[src/rtl/tt_bitwise_lane_unit_if.sv]
// Valid/ready stream bundle for tt_bitwise_lane_unit: operand beats in, registered results out.
// The master drives beats and out_ready; the slave (the lane unit) drives results and in_ready.
interface tt_bitwise_lane_unit_if #(
    parameter int WIDTH = 8,
    parameter int CNT_W = 4
);
    localparam int PCW = $clog2(WIDTH + 1);

    logic             in_valid;
    logic             in_ready;
    logic [WIDTH-1:0] in_a;
    logic [WIDTH-1:0] in_b;
    logic [2:0]       in_op;
    logic             in_last;
    logic             out_valid;
    logic             out_ready;
    logic [WIDTH-1:0] out_data;
    logic             out_zero;
    logic [PCW-1:0]   out_popcnt;
    logic [CNT_W-1:0] out_count;

    modport master (
        output in_valid, in_a, in_b, in_op, in_last, out_ready,
        input  in_ready, out_valid, out_data, out_zero, out_popcnt, out_count
    );

    modport slave (
        input  in_valid, in_a, in_b, in_op, in_last, out_ready,
        output in_ready, out_valid, out_data, out_zero, out_popcnt, out_count
    );
endinterface

[src/rtl/tt_bitwise_lane_unit.sv]
// Registered bitwise lane: eight selectable ops, multi-beat reduction over a packet,
// result registered together with its zero flag, popcount and saturating beat count.
module tt_bitwise_lane_unit #(
    parameter int WIDTH = 8,
    parameter int CNT_W = 4
) (
    input  logic                  clk,
    input  logic                  rst,
    tt_bitwise_lane_unit_if.slave bus
);
    localparam int PCW = $clog2(WIDTH + 1);
    localparam logic [CNT_W-1:0] CNT_MAX = '1;

    typedef enum logic {IDLE, ACCUM} state_e;

    typedef enum logic [2:0] {
        OP_AND  = 3'b000,
        OP_OR   = 3'b001,
        OP_XOR  = 3'b010,
        OP_NAND = 3'b011,
        OP_NOR  = 3'b100,
        OP_XNOR = 3'b101,
        OP_ANDN = 3'b110,
        OP_PASS = 3'b111
    } op_e;

    function automatic logic [WIDTH-1:0] apply_op(input logic [WIDTH-1:0] x,
                                                  input logic [WIDTH-1:0] y,
                                                  input logic [2:0]       op);
        case (op_e'(op))
            OP_AND:  return x & y;
            OP_OR:   return x | y;
            OP_XOR:  return x ^ y;
            OP_NAND: return ~(x & y);
            OP_NOR:  return ~(x | y);
            OP_XNOR: return ~(x ^ y);
            OP_ANDN: return x & ~y;
            default: return x;
        endcase
    endfunction

    function automatic logic [PCW-1:0] popcount(input logic [WIDTH-1:0] v);
        logic [PCW-1:0] n;
        n = '0;
        for (int i = 0; i < WIDTH; i++) n = n + PCW'(v[i]);
        return n;
    endfunction

    state_e           state_q, state_d;
    logic [WIDTH-1:0] acc_q, acc_d;
    logic [CNT_W-1:0] cnt_q, cnt_d;
    logic             out_valid_q, out_valid_d;
    logic [WIDTH-1:0] out_data_q, out_data_d;
    logic             out_zero_q, out_zero_d;
    logic [PCW-1:0]   out_popcnt_q, out_popcnt_d;
    logic [CNT_W-1:0] out_count_q, out_count_d;

    logic             in_ready;
    logic             accept;
    logic [WIDTH-1:0] op_x, op_y, result;
    logic [CNT_W-1:0] cnt_next;

    // A stalled result blocks new beats, which freezes acc and state for free.
    assign in_ready = !out_valid_q || bus.out_ready;
    assign accept   = bus.in_valid && in_ready;

    // Mid-packet the accumulator takes the X slot and in_a moves to Y; in_b is unused.
    assign op_x     = (state_q == IDLE) ? bus.in_a : acc_q;
    assign op_y     = (state_q == IDLE) ? bus.in_b : bus.in_a;
    assign result   = apply_op(op_x, op_y, bus.in_op);
    assign cnt_next = (state_q == IDLE) ? CNT_W'(1)
                    : (cnt_q == CNT_MAX) ? CNT_MAX : cnt_q + CNT_W'(1);

    // NOTE: every _d starts as its _q so no path through this block leaves a
    // variable unassigned; otherwise synthesis would infer a latch to hold it.
    always_comb begin
        state_d      = state_q;
        acc_d        = acc_q;
        cnt_d        = cnt_q;
        out_valid_d  = out_valid_q;
        out_data_d   = out_data_q;
        out_zero_d   = out_zero_q;
        out_popcnt_d = out_popcnt_q;
        out_count_d  = out_count_q;

        if (out_valid_q && bus.out_ready) out_valid_d = 1'b0;

        if (accept) begin
            if (bus.in_last) begin
                out_valid_d  = 1'b1;
                out_data_d   = result;
                out_zero_d   = (result == '0);
                out_popcnt_d = popcount(result);
                out_count_d  = cnt_next;
                state_d      = IDLE;
            end else begin
                acc_d   = result;
                cnt_d   = cnt_next;
                state_d = ACCUM;
            end
        end
    end

    // NOTE: state registers use non-blocking assignment so every flop samples
    // its _d from the same pre-edge values, independent of statement order.
    always_ff @(posedge clk) begin
        if (rst) begin
            state_q      <= IDLE;
            acc_q        <= '0;
            cnt_q        <= '0;
            out_valid_q  <= 1'b0;
            out_data_q   <= '0;
            out_zero_q   <= 1'b1;
            out_popcnt_q <= '0;
            out_count_q  <= '0;
        end else begin
            state_q      <= state_d;
            acc_q        <= acc_d;
            cnt_q        <= cnt_d;
            out_valid_q  <= out_valid_d;
            out_data_q   <= out_data_d;
            out_zero_q   <= out_zero_d;
            out_popcnt_q <= out_popcnt_d;
            out_count_q  <= out_count_d;
        end
    end

    assign bus.in_ready   = in_ready;
    assign bus.out_valid  = out_valid_q;
    assign bus.out_data   = out_data_q;
    assign bus.out_zero   = out_zero_q;
    assign bus.out_popcnt = out_popcnt_q;
    assign bus.out_count  = out_count_q;
endmodule

[src/flat_wrapper.sv]
// flat-port wrapper written by rule: the top's interface ports become plain ports
module tt_bitwise_lane_unit_flat 
#(
    parameter int WIDTH = 8,
    parameter int CNT_W = 4
)
  (clk, rst, bus_in_valid, bus_in_a, bus_in_b, bus_in_op, bus_in_last, bus_out_ready, bus_in_ready, bus_out_valid, bus_out_data, bus_out_zero, bus_out_popcnt, bus_out_count);
  tt_bitwise_lane_unit_if #(.WIDTH(WIDTH), .CNT_W(CNT_W)) bus_i ();
  input  logic clk;
  input  logic rst;
  input wire logic [$bits(bus_i.in_valid)-1:0] bus_in_valid;
  input wire logic [$bits(bus_i.in_a)-1:0] bus_in_a;
  input wire logic [$bits(bus_i.in_b)-1:0] bus_in_b;
  input wire logic [$bits(bus_i.in_op)-1:0] bus_in_op;
  input wire logic [$bits(bus_i.in_last)-1:0] bus_in_last;
  input wire logic [$bits(bus_i.out_ready)-1:0] bus_out_ready;
  output wire logic [$bits(bus_i.in_ready)-1:0] bus_in_ready;
  output wire logic [$bits(bus_i.out_valid)-1:0] bus_out_valid;
  output wire logic [$bits(bus_i.out_data)-1:0] bus_out_data;
  output wire logic [$bits(bus_i.out_zero)-1:0] bus_out_zero;
  output wire logic [$bits(bus_i.out_popcnt)-1:0] bus_out_popcnt;
  output wire logic [$bits(bus_i.out_count)-1:0] bus_out_count;
  assign bus_i.in_valid = bus_in_valid;
  assign bus_i.in_a = bus_in_a;
  assign bus_i.in_b = bus_in_b;
  assign bus_i.in_op = bus_in_op;
  assign bus_i.in_last = bus_in_last;
  assign bus_i.out_ready = bus_out_ready;
  assign bus_in_ready = bus_i.in_ready;
  assign bus_out_valid = bus_i.out_valid;
  assign bus_out_data = bus_i.out_data;
  assign bus_out_zero = bus_i.out_zero;
  assign bus_out_popcnt = bus_i.out_popcnt;
  assign bus_out_count = bus_i.out_count;
  tt_bitwise_lane_unit #(.WIDTH(WIDTH), .CNT_W(CNT_W)) u_core (.clk(clk), .rst(rst), .bus(bus_i));
endmodule
[config.mk]
export PLATFORM = ihp-sg13g2
export DESIGN_NAME = tt_bitwise_lane_unit_flat
export DESIGN_NICKNAME = d
export VERILOG_FILES = /design/src/rtl/tt_bitwise_lane_unit_if.sv /design/src/rtl/tt_bitwise_lane_unit.sv /design/src/flat_wrapper.sv
export SDC_FILE = /design/constraint.sdc
export NUM_CORES = 1
export LEC_CHECK = 0
export BUFFER_PORTS_ARGS = -buffer_cell sg13g2_buf_2
export CAP_MARGIN = 20
export CORE_MARGIN = 25
export CORE_UTILIZATION = 28
export DETAILED_ROUTE_END_ITERATION = 12
export HOLD_SLACK_MARGIN = 0.06
export PLACE_DENSITY = 0.57
export SYNTH_ARGS = -nofsm -noshare
export SYNTH_HDL_FRONTEND = slang
export SYNTH_SLANG_ARGS = --single-unit
[constraint.sdc]
create_clock -name clk -period 1.9 [get_ports clk]
set_clock_uncertainty 0.05 [all_clocks]
set_input_delay 0.38 -clock clk [delete_from_list [all_inputs] [get_ports clk]]
set_output_delay 0.38 -clock clk [all_outputs]
set_load 0.05 [all_outputs]
==> metrics.txt <==
status finished, violations left; failing checks negative setup slack; fin util a little under two fifths; Post-Syn Area per Cell about 14 um2; die width about 170 um; storage element area about 1500 um2; RSZ-0062 raised after global routing true; Max Slew Vio Count 0; crit path max fanout 8; area of the multi-input gates approximately 2600 um2; Final setup viols 4; NumNets Final approximately 500; critical path class input port to register; Via-to-Cell Ratio 5.445; WL final a little under 10000 um; Switching Power between 0.5 and 0.6 mW; Sw Ratio 27.07%; Pint 1.381 mW; Die ar. a little over 30000 um2; Comb power frac between 30 and 40%; Startpoint Class input port; Max Used Layer Metal4; Inserted Clock Buffers 9; Metal2 WL 5667 um; Initial Util between 20 and 30%; number of cell rows 32; CP peak stage delay between 0.2 and 0.3 ns; HP Class register to register; Area after DPL ~5400 um2; Root Buffer buf_4; Clock Sinks 31; Die Ht around 170 um; Remaining DRCs 0; critical path arrival around 2 ns; Clock Latency Late Sink approximately 0.22 ns; top-area cell type share of the netlist area 34.84%; antenna diode count 0; max-fanout violation count 0; io pins between 40 and 50; remaining antenna violation count 0; R2R Setup Slk -0.08 ns; Layout fillers between 1000 and 1500; Cell Chain, Critical Path buf_2 > buf_2 > nor2b_2 > buf_8 > o21ai_1 > nand3_1 > o21ai_1 > buf_8 > xor2_1 > buf_1 > nand2b_1 > a21o_1 > nand3_1 > xnor2_1 > a21oi_1; Place WS -0.2795 ns; Power Total ~1.9 mW; tap cells 0; first-pass GRT wire length about 16000 um; largest area contributor in the netlist dfrbpq_1; Ys Warns 1; vias in the first global route roughly 2600; fmax between 0.5 and 0.6 GHz; GRT Util Overall approximately 4.3%; sequential power share between 40% and 50%; Clk pwr share between 10% and 20%; CTS tree done; hpwl dp slightly below 8000 um; largest net degree at the start of global routing 9; sequential area share after synthesis 34.84%; Post-Syn Area between 4000 and 5000 um2; setup tns final -0.2674 ns; H-Tree Level Count 3; share of cells above drive strength 1 between 15 and 20%; TritonRoute pass-1 iters 4; Final Hold Vio Count 0; Placer Congestion between 0.5 and 0.6; GRT overflow 0; PortBufs 42; final worst path period need ~2.0 ns; routed len/inst between 20 and 25 um; via count roughly 2600; WP data required 1.95 ns; Yosys reg bits 31; count of different cell masters after synthesis 31; Area growth syn-to-layout 30.88%; Top FF cell, synth dfrbpq_1; relative slew slack about 87%; initial DRC count between 100 and 150; Metal4 WL 146 um; design area 5706 um2; Mapped Cells 314; clk buf depth 2; worst slew pin tran 0.3182 ns; PD cells between 300 and 400 nW/um2; crit share post-route 104.8%; Max Cap Viol 0; Worst path slowest cell xor2_1; top post-synthesis cells by area dfrbpq_1 (35%), mux2_1 (11%), nor2_1 (8.5%); endpoint kind of the worst setup timing path register; final worst setup slack -0.09140 ns; core box area 15040 um2; Metal3 WL about 4000 um; worst ir drop on vdd 3.548 mV; Clock transition at path regs 0.04 ns; initial antenna violation count 0; leak pwr approximately 600 nW
## layout by cell type, fill, tap and decap left out, types with 3 or more instances in the layout
cell	netlist	final
buf_4	1	10
inv_1	8	9
tiehi	1	31
nand2b_1	6	6
mux2_2	2	6
dfrbpq_1	31	30
o21ai_1	30	30
nand4_1	6	6
or4_1	3	3
nand2_1	20	17
a22oi_1	12	12
buf_2	5	53
nor2_1	51	51
nand3b_1	4	4
a221oi_1	4	4
buf_8	1	5
mux2_1	26	22
nand3_1	11	11
xnor2_1	6	6
a21oi_1	34	34
nand2_2	0	3
and2_1	14	13
buf_1	15	80
nor3_1	8	6
or2_1	5	5
## sequential cells by signal (all words and copies together), names as in the netlist
| name | flops |
|---|---|
| u_core.acc_q | 8 |
| u_core.bus.out_count | 4 |
| u_core.state_q | 1 |
| u_core.bus.out_data | 8 |
| u_core.bus.out_zero | 1 |
| u_core.bus.out_popcnt | 4 |
| u_core.bus.out_valid | 1 |
| u_core.cnt_q | 4 |
## cells in the mapped netlist (all sizes together), types with 8 or more instances
cell and n:
a21oi 34, a22oi 12, and2 14, buf 23, dfrbpq 31, inv 8
mux2 28, nand2 20, nand3 11, nor2 51, nor3 8, o21ai 30
## path summary, 6_finish.rpt
kind / cells after the start / end / startpoint
setup / recovery: 15 / u_core.bus.out_popcnt[1]$_SDFFE_PP0P_ / bus_in_op[2]
hold / removal: 2 / u_core.bus.out_data[6]$_SDFFE_PP0P_ / u_core.bus.out_data[6]$_SDFFE_PP0P_
setup reg to reg: 13 / u_core.bus.out_popcnt[1]$_SDFFE_PP0P_ / u_core.state_q$_SDFFE_PP0P_
hold reg to reg: 2 / u_core.bus.out_data[6]$_SDFFE_PP0P_ / u_core.bus.out_data[6]$_SDFFE_PP0P_
## metal layers
metal | GRT usage (%) | vias to the layer above
Metal3 | 6.720 | 35
Metal4 | 0 | 0
Metal5 | 0 | -
Metal2 | 11.12 | 1118
Metal1 | - | 1406
## worst max-delay path: cells and delay by family
family                    cells  cell delay (ns)
AOI/OAI and AO/OA             4             0.43
xor gates and xnor gates      2             0.37
buffers and inverters         5             0.53
and+or+nand+nor               4             0.32
## cell families after synthesis
group           after synthesis  synth area share (%)
other cells                   1                0.1665
xor+xnor                      8                 2.664
buf+inv                      31                 6.451
flops                        31                 34.84
simple gates                134                 26.22
mux                          28                 11.74
compound gates               81                 17.93
## cell type report
class	instances	share of cell area (%)
clock buffers	9	2.289
clock inverters	1	0.09539
inverters	8	0.7631
multi-input cells	251	45.34
flip-flops and latches	31	26.65
tie cells	31	3.943
repair buffers	139	20.92
## stage by stage
step	hold slack (ns)	std cells
global placement	0.2421	446
finish	0.2523	470
floorplan	0.2333	344
global route	0.2709	470
detailed placement	0.2472	446
CTS	0.2580	464
## what timing repair did
item	4_1_cts	5_1_grt
hold endpoints to repair	0	0
hold buffers	0	0
setup buffers	8	6
setup endpoints to repair	4	4
pin swaps	17	19
resized for setup	10	4
## power groups by stage
stage	combinational [mW]	clock, mW	sequential (mW)
after floorplan	0.356	0	0.995
after global placement	0.576	0	0.954
after detailed placement	0.580	0	0.955
after CTS	0.603	0.342	0.947
after global routing	0.681	0.371	0.949
final	0.617	0.332	0.946
No activity file was read; power rests on OpenSTA's default activity.
